<file path="src/rtl/regfile_clr_bypass.sv">
// Register file with a power-up clear sequence and an optional write-to-read bypass.
// After reset, a walking counter zeroes entries 1..DEPTH-1 (one per clock). The file then
// enters READY and accepts writes. Entry 0 is hardwired to read zero.
// Optional feature: define REGFILE_BYPASS_EN to forward win to A/B in the write cycle.
module regfile_clr_bypass #(
  parameter int unsigned DATA_W = 32,
  parameter int unsigned ADDR_W = 5
) (
  input  logic              clk,
  input  logic              rst,
  input  logic              we,
  input  logic [ADDR_W-1:0] rW,
  input  logic [DATA_W-1:0] win,
  input  logic [ADDR_W-1:0] rA,
  input  logic [ADDR_W-1:0] rB,
  output logic [DATA_W-1:0] A,
  output logic [DATA_W-1:0] B,
  output logic              ready
);

  localparam int unsigned DEPTH = 2 ** ADDR_W;
  localparam logic [ADDR_W-1:0] LastAddr = ADDR_W'(DEPTH - 1);

  typedef enum logic {StClear, StReady} state_e;

  state_e            state_q, state_d;
  logic [ADDR_W-1:0] cnt_q, cnt_d;

  logic [DATA_W-1:0] mem_q [DEPTH];

  logic              mem_we;
  logic [ADDR_W-1:0] mem_waddr;
  logic [DATA_W-1:0] mem_wdata;

  // Next-state and array write port: clear walk in StClear, user writes in StReady.
  always_comb begin
    state_d   = state_q;
    cnt_d     = cnt_q;
    mem_we    = 1'b0;
    mem_waddr = cnt_q;
    mem_wdata = '0;
    unique case (state_q)
      StClear: begin
        mem_we    = ~rst;
        mem_waddr = cnt_q;
        mem_wdata = '0;
        // Counter stops at the last entry instead of wrapping.
        if (cnt_q == LastAddr) begin
          state_d = StReady;
        end else begin
          cnt_d = cnt_q + ADDR_W'(1);
        end
      end
      StReady: begin
        // Entry 0 is never stored; its read path is forced to zero.
        mem_we    = ~rst & we & (rW != '0);
        mem_waddr = rW;
        mem_wdata = win;
      end
      default: state_d = StClear;
    endcase
  end

  // State register with synchronous reset; reset restarts the clear walk at entry 1.
  always_ff @(posedge clk) begin
    if (rst) begin
      state_q <= StClear;
      cnt_q   <= ADDR_W'(1);
    end else begin
      state_q <= state_d;
      cnt_q   <= cnt_d;
    end
  end

  // Storage array: single write port, no reset (the clear walk initialises it).
  always_ff @(posedge clk) begin
    if (mem_we) begin
      mem_q[mem_waddr] <= mem_wdata;
    end
  end

  assign ready = (state_q == StReady);

  // Read port A: zero while clearing or for entry 0.
  always_comb begin
    A = '0;
    if (ready && (rA != '0)) begin
      A = mem_q[rA];
`ifdef REGFILE_BYPASS_EN
      if (we && (rW == rA)) begin
        A = win;
      end
`endif
    end
  end

  // Read port B: same rules as port A.
  always_comb begin
    B = '0;
    if (ready && (rB != '0)) begin
      B = mem_q[rB];
`ifdef REGFILE_BYPASS_EN
      if (we && (rW == rB)) begin
        B = win;
      end
`endif
    end
  end

endmodule

</file>
<file path="config.mk">
export PLATFORM = asap7
export DESIGN_NAME = regfile_clr_bypass
export DESIGN_NICKNAME = d
export VERILOG_FILES = /design/src/rtl/regfile_clr_bypass.sv
export SDC_FILE = /design/constraint.sdc
export NUM_CORES = 1
export LEC_CHECK = 0
export ABC_AREA = 1
export CAP_MARGIN = 20
export CORE_ASPECT_RATIO = 0.8
export CORE_MARGIN = 1
export CORE_UTILIZATION = 46
export CORNER = TC
export CTS_BUF_LIST = BUFx16f_ASAP7_75t_R
export DETAILED_ROUTE_END_ITERATION = 12
export DONT_BUFFER_PORTS = 1
export PLACE_DENSITY_LB_ADDON = 0.1
export SKIP_CTS_REPAIR_TIMING = 1
export SLEW_MARGIN = 0
export SYNTH_ARGS = -nofsm -noshare
export SYNTH_HDL_FRONTEND = slang
export SYNTH_SLANG_ARGS = --single-unit
</file>
<file path="constraint.sdc">
# times in ps, capacitances in fF
create_clock -name clk -period 390 [get_ports clk]
set_input_delay 39 -clock clk [delete_from_list [all_inputs] [get_ports clk]]
set_output_delay 39 -clock clk [all_outputs]
set_load 5 [all_outputs]
</file>
### Yosys cells after proc, flatten, opt, wreduce, memory -nomap -nowiden

Memories as Yosys holds them, arrays and structs flattened.
Index checks and enable logic that the tools add are counted.

* add/subtract/negate cells: 1
* eq/ne operators: 1
* mux-type cells: 9
* bitwise gates (word level): 5
* reduce and logical (&&, ||, !) cells: 6

Operator list (number)
* $mux 32: 2
* $pmux 32 s2: 1
* $reduce_bool 5->1: 3
* $pmux 5 s2: 1
* $add 5x1->5 const B: 1
* $eq 5x5->1 const B: 1
* $mux 1: 4
* $not 1->1: 3
* $and 1x1->1: 2
* $logic_and 1x1->1: 2
* $pmux 1 s2: 1
* $reduce_and 2->1: 1

* bits in registers: 6
* RAM bits: 1024
* bits of input ports: 50
* output and inout port bits: 65
* logic and storage cells: 25
* memories: 1

Memory list
* mem_q: depth 32, bits a word 32, rd ports 2, clocked after memory_dff 0, wr ports 1, RTL line 29 `logic [DATA_W-1:0] mem_q [DEPTH];`

### Logic depth before layout (Yosys ltp)

Gate-level depths: netlist (run 1).

* depth in word-level cells: 6
* depth in mapped cells: 11

### Worst setup path before layout (run 1)

OpenSTA, ideal clock, no wires.

* path type: reg2reg
* start: reg state_q (netlist: ready)
* end: mem mem_q[17][22]
* library setup time: 20.6 ps
* data arrival time: 319.2 ps
* data required time: 369.4 ps
* slack: 50.2 ps
* stages on the path, launching flop included: 12
* path buffers: 3
* path through: DFFHQNx1 -> BUFx3 -> NAND2x1 -> OAI21x1 -> INVx2 -> AND2x2 -> NAND2x1 -> NOR2x1 -> BUFx4f -> BUFx4f -> NAND3x1 -> NAND2x1

* word-level cells in the longest chain between the ends: 4

RTL lines
* start, declared: RTL line 26 `state_e state_q, state_d;`
* start signal, assigned: RTL line 67 `state_q <= StClear;`
* start signal, assigned: RTL line 70 `state_q <= state_d;`
* $not 1->1
* $pmux 1 s2: RTL line 42 `unique case (state_q)`
* $mux 1: RTL line 77 `if (mem_we) begin`
* $mux 1 (not written as such): RTL line 78 `mem_q[mem_waddr] <= mem_wdata;`
* end, declared: RTL line 29

Several ways; a longest one is shown, not always the timed one.

### Worst setup path after layout (run 1)

* start: in rA[1]
* end: out A[6]

* word-level cells in the longest chain between the ends: 3

RTL lines
* start, declared: RTL line 14 `input logic [ADDR_W-1:0] rA,`
* branches (longest 2 deep; another with $mem_v2 32x32)
* $mux 32 *: RTL line 87 `if (ready && (rA != '0)) begin`
* end, declared: RTL line 16 `output logic [DATA_W-1:0] A,`

Every way passes the cells marked *.

==> results of run 1 <==
[sequential cells by signal, summed over array words and instances, names as in the netlist]
register / flops
mem_q: 1024
cnt_q: 5
ready: 1
[cells in the final DEF (no fill, tap or decap), types with 326 or more instances in the layout]
master,instances
BUFx6f,326
INVx1,605
DFFHQNx1,1030
AO21x1,768
AOI21x1,673
NAND3x1,958
BUFx3,363
OAI21x1,1546
NAND2x1,1025
NOR2x1,611
AND2x2,445
[metal layers]
layer	up-vias	share of wire [%]
M1	29661	-
M2	49109	39
M3	5884	46
M4	431	12
M5	4	2.2
M6	2	0
M7	-	0.014
[path summary, 6_finish.rpt]
path / from / to / slack, ps / cells past startpoint
setup reg to reg: ready / mem_q[2][16] / -38 / 11
hold / removal: win[8] / mem_q[23][8] / 11 / 4
hold reg to reg: mem_q[6][23] / mem_q[6][23] / 52 / 1
setup / recovery: rA[1] / A[6] / -81 / 9
[through the flow]
step / setup slack (ps) / TNS [ps] / std cells / total power [uW]
2_1_floorplan: 50.2 / 0 / 8937 / 5550
3_3_place_gp: -131 / -3502 / 9207 / 5830
3_5_place_dp: -140 / -3783 / 9207 / 5850
4_1_cts: -137 / -4203 / 9318 / 8140
5_1_grt: -49.5 / -6234 / 9504 / 8460
6_report: -80.6 / -5096 / 9504 / 8290
[where the power goes]
part / total [uW] / switching, uW / internal (uW)
clock: 2390 / 1240 / 1150
sequential: 3870 / 267 / 3610
combinational: 2020 / 1220 / 807
total: 8290 / 2730 / 5560
[critical path: stages]
cell and delay, ps:
BUFx16f 76, AOI21x1 39, OAI21x1 19, NAND2x1 17
AOI21x1 14, NAND2x1 22, OAI21x1 16, NOR2x2 24
BUFx6f 27
[layout make-up]
class                   count  area (um2)  share of cell area, %
clock buffers              63        20.2                   1.67
multi-input cells        6370         716                   59.2
well taps                 488        14.2                   1.18
flip-flops and latches   1030         300                   24.8
inverters                 621        28.3                   2.34
clock inverters            48        3.31                  0.274
repair buffers            884         128                   10.5
[kinds of logic (layout without fill, tap and decap cells)]
family	Yosys count	after routing	synth area share, %
flip-flops	1030	1030	27.1
AO/OA/AOI/OAI	3164	3164	32.0
AND/OR/NAND/NOR	3206	3206	32.0
buffers and inverters	1537	1616	8.91
==> summary.txt, run 1 <==
Finish
  – Final Util: 50.5%
  – Final instance area: 1210 um2
  – P&R area growth vs syn: 9.32%
  – Layout cell share with drive strength beyond 1: 18.3%
  – Diode count: 0
  – FILL cells: 12134
  – Final nets: 9017

Synthesis
  – Post-Syn Area per Cell: 0.124 um2
  – Post-Synthesis Cells: 8937
  – Synth Cell Area: 1110 um2
  – Post-synthesis cell type count: 25
  – Yosys warns: 1
  – Net Count, Synth: 8987
  – Async SR Flop Fraction: 0%
  – Ys flop type: DFFHQNx1
  – Most common cell in the netlist: OAI21x1
  – Cell accounting for the most synthesized area: DFFHQNx1
  – List of most frequent post-synthesis cells: OAI21x1, DFFHQNx1, NAND2x1
  – Sequential share of the synthesized area: 27.1%
  – Top cell type's share of synthesized area: 27.1%
  – Top cells by area, synth: DFFHQNx1, OAI21x1, NAND3x1
  – Yosys reg bits: 1030

Clock network
  – Clock buffer depth: 3
  – CTS tree: done
  – Clk root buf: BUFx16f
  – Number of H-tree levels: 2
  – Worst-skew pair later-pin latency: 99 ps
  – Clock Sinks: 1030
  – CTS buffer count: 60
  – Worst-path clk slew: 17 ps

Global route
  – Vias in the first global route: 69560
  – Largest net degree at the start of global routing: 171
  – GRT M2 Usage: 38.6%
  – GRT Max-Usage Layer: M2
  – Grt M4 use: 4.57%
  – All-Layer GR Usage: 15.5%
  – First-pass GRT wire length: 48.2 mm
  – Gr ovfl total: 0
  – M3 GRT Util: 30.1%

Pwr
  – Worst vdd ir: 5.39 mV
  – Power Dens Cells: 6850 nW/um2
  – Static leakage: 1.10 uW

Die
  – Total core area: 2400 um2
  – Die width: 56.8 um
  – Die Y-Extent: 45.9 um
  – Initial Utilization: 46.2%
  – Die ar.: 2610 um2
  – Rows: 162
  – Io pins: 115

STA
  – Worst-Margin Slew: 444 ps
  – Hold WS: 11.2 ps
  – Slew margin rel.: -38.7%
  – Max frequency: 2130 MHz
  – Post-route minimum period: 471 ps
  – Final Hold Viols: 0
  – Worst setup margin: -80.6 ps
  – Unrepaired setup endpoints after global routing: yes
  – Max-slew violations: 47
  – Final period util: 121%
  – Final setup viols: 449
  – Setup Skew: 13.2 ps

Detailed routing
  – WL M3: 16.8 mm
  – Vias: 85091
  – DR WL M4: 4.46 mm
  – Vias per cell: 8.95
  – Post-route M2 wirelength: 14.3 mm
  – Post-route antenna net violation count: 0
  – DRC Markers: 0
  – DRT Wirelength: 36.4 mm
  – Initial DRT Pass Iterations: 7
  – Routed len/inst: 3.83 um
  – DR iter-0 viols: 1302

Place
  – Cell Area, Placed: 1140 um2
  – Dpl hpwl: 22.9 mm
  – Gpl congestion: 0.600
  – Port Buffer Count: 0

Worst hold path
  – HP Class: in2reg

Setup path
  – Worst setup EP type: output pin
  – WP data arrival: 432 ps
  – Worst-path fanout max: 95
  – Startpoint types: input port
  – Worst path required time: 351 ps
  – Crit Path Category: in2out

Outcome
  – Failing checks: slew limit, setup timing
  – Outcome: complete, but fails checks

Job
  – Max-cap viol count: 0
Note: power is estimated with default switching activity, not from simulation.
==> run 2: changes to the inputs <==
CORE_ASPECT_RATIO = 1.2   (was 0.8)
==> run 2 against run 1 <==
The run still ends with slew limit, setup timing unresolved. Critical path depth increased by 6. Register-to-register slack improved by 5 ps. Cell count increased by 0.45%.
==> summary.txt, run 2 (synthesis results as in run 1) <==
Outcome
  – Outcome: complete, but fails checks
  – Failing checks: slew limit, setup timing

Detailed routing
  – Vias per cell: 8.79 (-1.8%)
  – Routed len/inst: 3.76 um (-1.9%)
  – Initial DRT Pass Iterations: 6 (-1)
  – DRC Markers: 0 (unchanged)
  – WL M3: 18.3 mm (+8.9%)
  – Post-route antenna net violation count: 0 (unchanged)
  – Post-route M2 wirelength: 13.0 mm (-9.3%)
  – Vias: 83948 (-1.3%)
  – DR iter-0 viols: 1272 (-2.3%)
  – DR WL M4: 3.71 mm (-17%)
  – DRT Wirelength: 35.9 mm (-1.5%)

Setup path
  – Worst r2r path cells: 12 (+1)
  – Startpoint types: input port
  – Critical Path Source: rA[0]
  – Crit Path Category: in2out
  – Worst setup EP type: output pin
  – Flop2flop setup slack: -33 ps (+5 ps)
  – Critical R2R Launch: ready
  – Worst path required time: 351 ps (about the same)
  – Worst-path fanout max: 103 (+8.4%)
  – R2R Path End: mem_q[3][30]
  – WP data arrival: 567 ps (+136 ps)

STA
  – Slew margin rel.: -50.7% (-12 points)
  – Setup Skew: 12.5 ps (-0.730 ps)
  – Hold WS: 6.51 ps (-4.69 ps)
  – Final Hold Viols: 0 (unchanged)
  – Max-slew violations: 116 (+150%)
  – Worst-Margin Slew: 482 ps (+38.1 ps)
  – Fin Setup TNS: -10729 ps (-5632 ps)
  – Max frequency: 1650 MHz (-22%)
  – Final period util: 155% (+35 points)
  – Unrepaired setup endpoints after global routing: yes
  – Post-route minimum period: 606 ps (+136 ps)
  – Final setup viols: 169 (-62%)
  – Worst setup margin: -216 ps (-136 ps)

Worst hold path
  – Hold path cells: 4 (unchanged)
  – Hold_sp: win[14]
  – Hold Path End: mem_q[3][14]
  – HP Class: in2reg

Finish
  – Diode count: 0 (unchanged)
  – Most common cell after layout, fill and taps aside: OAI21x1
  – Final Util: 51.1% (+0.61 points)
  – Commonest non-fill, non-tap cells in the layout: OAI21x1, DFFHQNx1, NAND2x1
  – Final instance area: 1220 um2 (+1.0%)
  – Layout cell share with drive strength beyond 1: 18.8% (+0.45 points)
  – Biggest register: mem_q
  – Largest register FFs: 1024 (unchanged)
  – P&R area growth vs syn: 10.4%
  – FILL cells: 12287 (+1.3%)
  – Final nets: 9057 (+0.44%)

Die
  – Io pins: 115 (unchanged)
  – Die width: 46.8 um (-18%)
  – Total core area: 2390 um2 (-0.20%)
  – Die Y-Extent: 55.7 um (+21%)
  – Rows: 198 (+22%)
  – Die ar.: 2610 um2 (about the same)
  – Initial Utilization: 46.3% (+0.091 points)

Place
  – Dpl hpwl: 22.3 mm (-2.6%)
  – Port Buffer Count: 0 (unchanged)
  – Cell Area, Placed: 1140 um2 (-0.23%)
  – Gpl congestion: 0.591 (-1.4%)

Pwr
  – Worst vdd ir: 5.81 mV (+7.8%)
  – Static leakage: 1.12 uW (+2.0%)
  – Power Internal: 5600 uW (+0.77%)
  – Reg power frac: 46.6% (about the same)
  – Gate power share: 24.7% (+0.3 points)
  – Power Dens Cells: 6800 nW/um2 (-0.70%)
  – Clock power frac: 28.7% (about the same)
  – Sw Ratio: 32.6% (-0.32 points)
  – Net Sw Power: 2710 uW (-0.69%)

Clock network
  – Number of H-tree levels: 2 (unchanged)
  – Worst-skew pair later-pin latency: 99 ps (about the same)
  – CTS tree: done
  – Worst-path clk slew: 19 ps (about the same)
  – Clk root buf: BUFx16f
  – Clock buffer depth: 3 (unchanged)
  – CTS buffer count: 60 (unchanged)
  – Clock Sinks: 1030 (unchanged)

Global route
  – All-Layer GR Usage: 15.3% (-0.17 points)
  – First-pass GRT wire length: 47.8 mm (-0.85%)
  – Largest net degree at the start of global routing: 176 (+2.9%)
  – Vias in the first global route: 70366 (+1.2%)
  – Gr ovfl total: 0 (unchanged)

Job
  – Max-cap viol count: 0 (unchanged)
## run 2: worst max-delay path, stage by stage
cell and delay, ps:
BUFx24 89, BUFx24 40, BUFx12f 19, INVx8 8, BUFx6f 17, BUFx12f 21
BUFx12f 23, BUFx12f 26, OAI21x1 14, NOR2x1 20, OAI21x1 12, AOI21x1 28
OAI21x1 17, AOI21x1 21, BUFx6f 25
## run 2: how the worst max path moves through the flow
stage,to,cells after the start
final,A[18],15
after global placement,A[18],13
after detailed placement,A[18],13
after floorplan,mem_q[17][22],11
after CTS,A[18],13
after global routing,A[18],15
## run 2: power groups by stage
| stage | clock (uW) | combinational, uW | sequential, uW |
|---|---|---|---|
| 4_1_cts | 2380 | 1850 | 3880 |
| 3_3_place_gp | 0 | 1830 | 3980 |
| 3_5_place_dp | 0 | 1840 | 3980 |
| 6_report | 2380 | 2050 | 3880 |
| 5_1_grt | 2470 | 2120 | 3890 |
| 2_1_floorplan | 0 | 1600 | 3940 |
## run 2: per-stage QoR
step                worst slack [ps]  power, uW  std cells
floorplan                       50.2       5550       8937
global placement                -195       5810       9160
detailed placement              -193       5830       9160
CTS                             -192       8110       9266
global route                    -197       8480       9547
finish                          -216       8310       9547
## run 2: area by class of cell
| type | count | area, um2 | share of cell area (%) |
|---|---|---|---|
| Sequential cell | 1030 | 300 | 24.6 |
| Tap cell | 496 | 14.5 | 1.18 |
| Inverter | 621 | 28.0 | 2.29 |
| Multi-Input combinational cell | 6370 | 716 | 58.6 |
| Clock inverter | 42 | 2.76 | 0.226 |
| Timing Repair Buffer | 924 | 139 | 11.4 |
| Clock buffer | 64 | 20.5 | 1.68 |
## run 2: layer usage
| metal | GRT usage, % | up-vias | share of wire, % |
|---|---|---|---|
| M4 | 3.37 | 372 | 10 |
| M7 | 0 | - | 0 |
| M3 | 33.3 | 5104 | 51 |
| M5 | 2.28 | 0 | 2.3 |
| M2 | 34.7 | 48734 | 36 |
| M6 | 0 | 0 | 0 |
| M1 | - | 29738 | - |
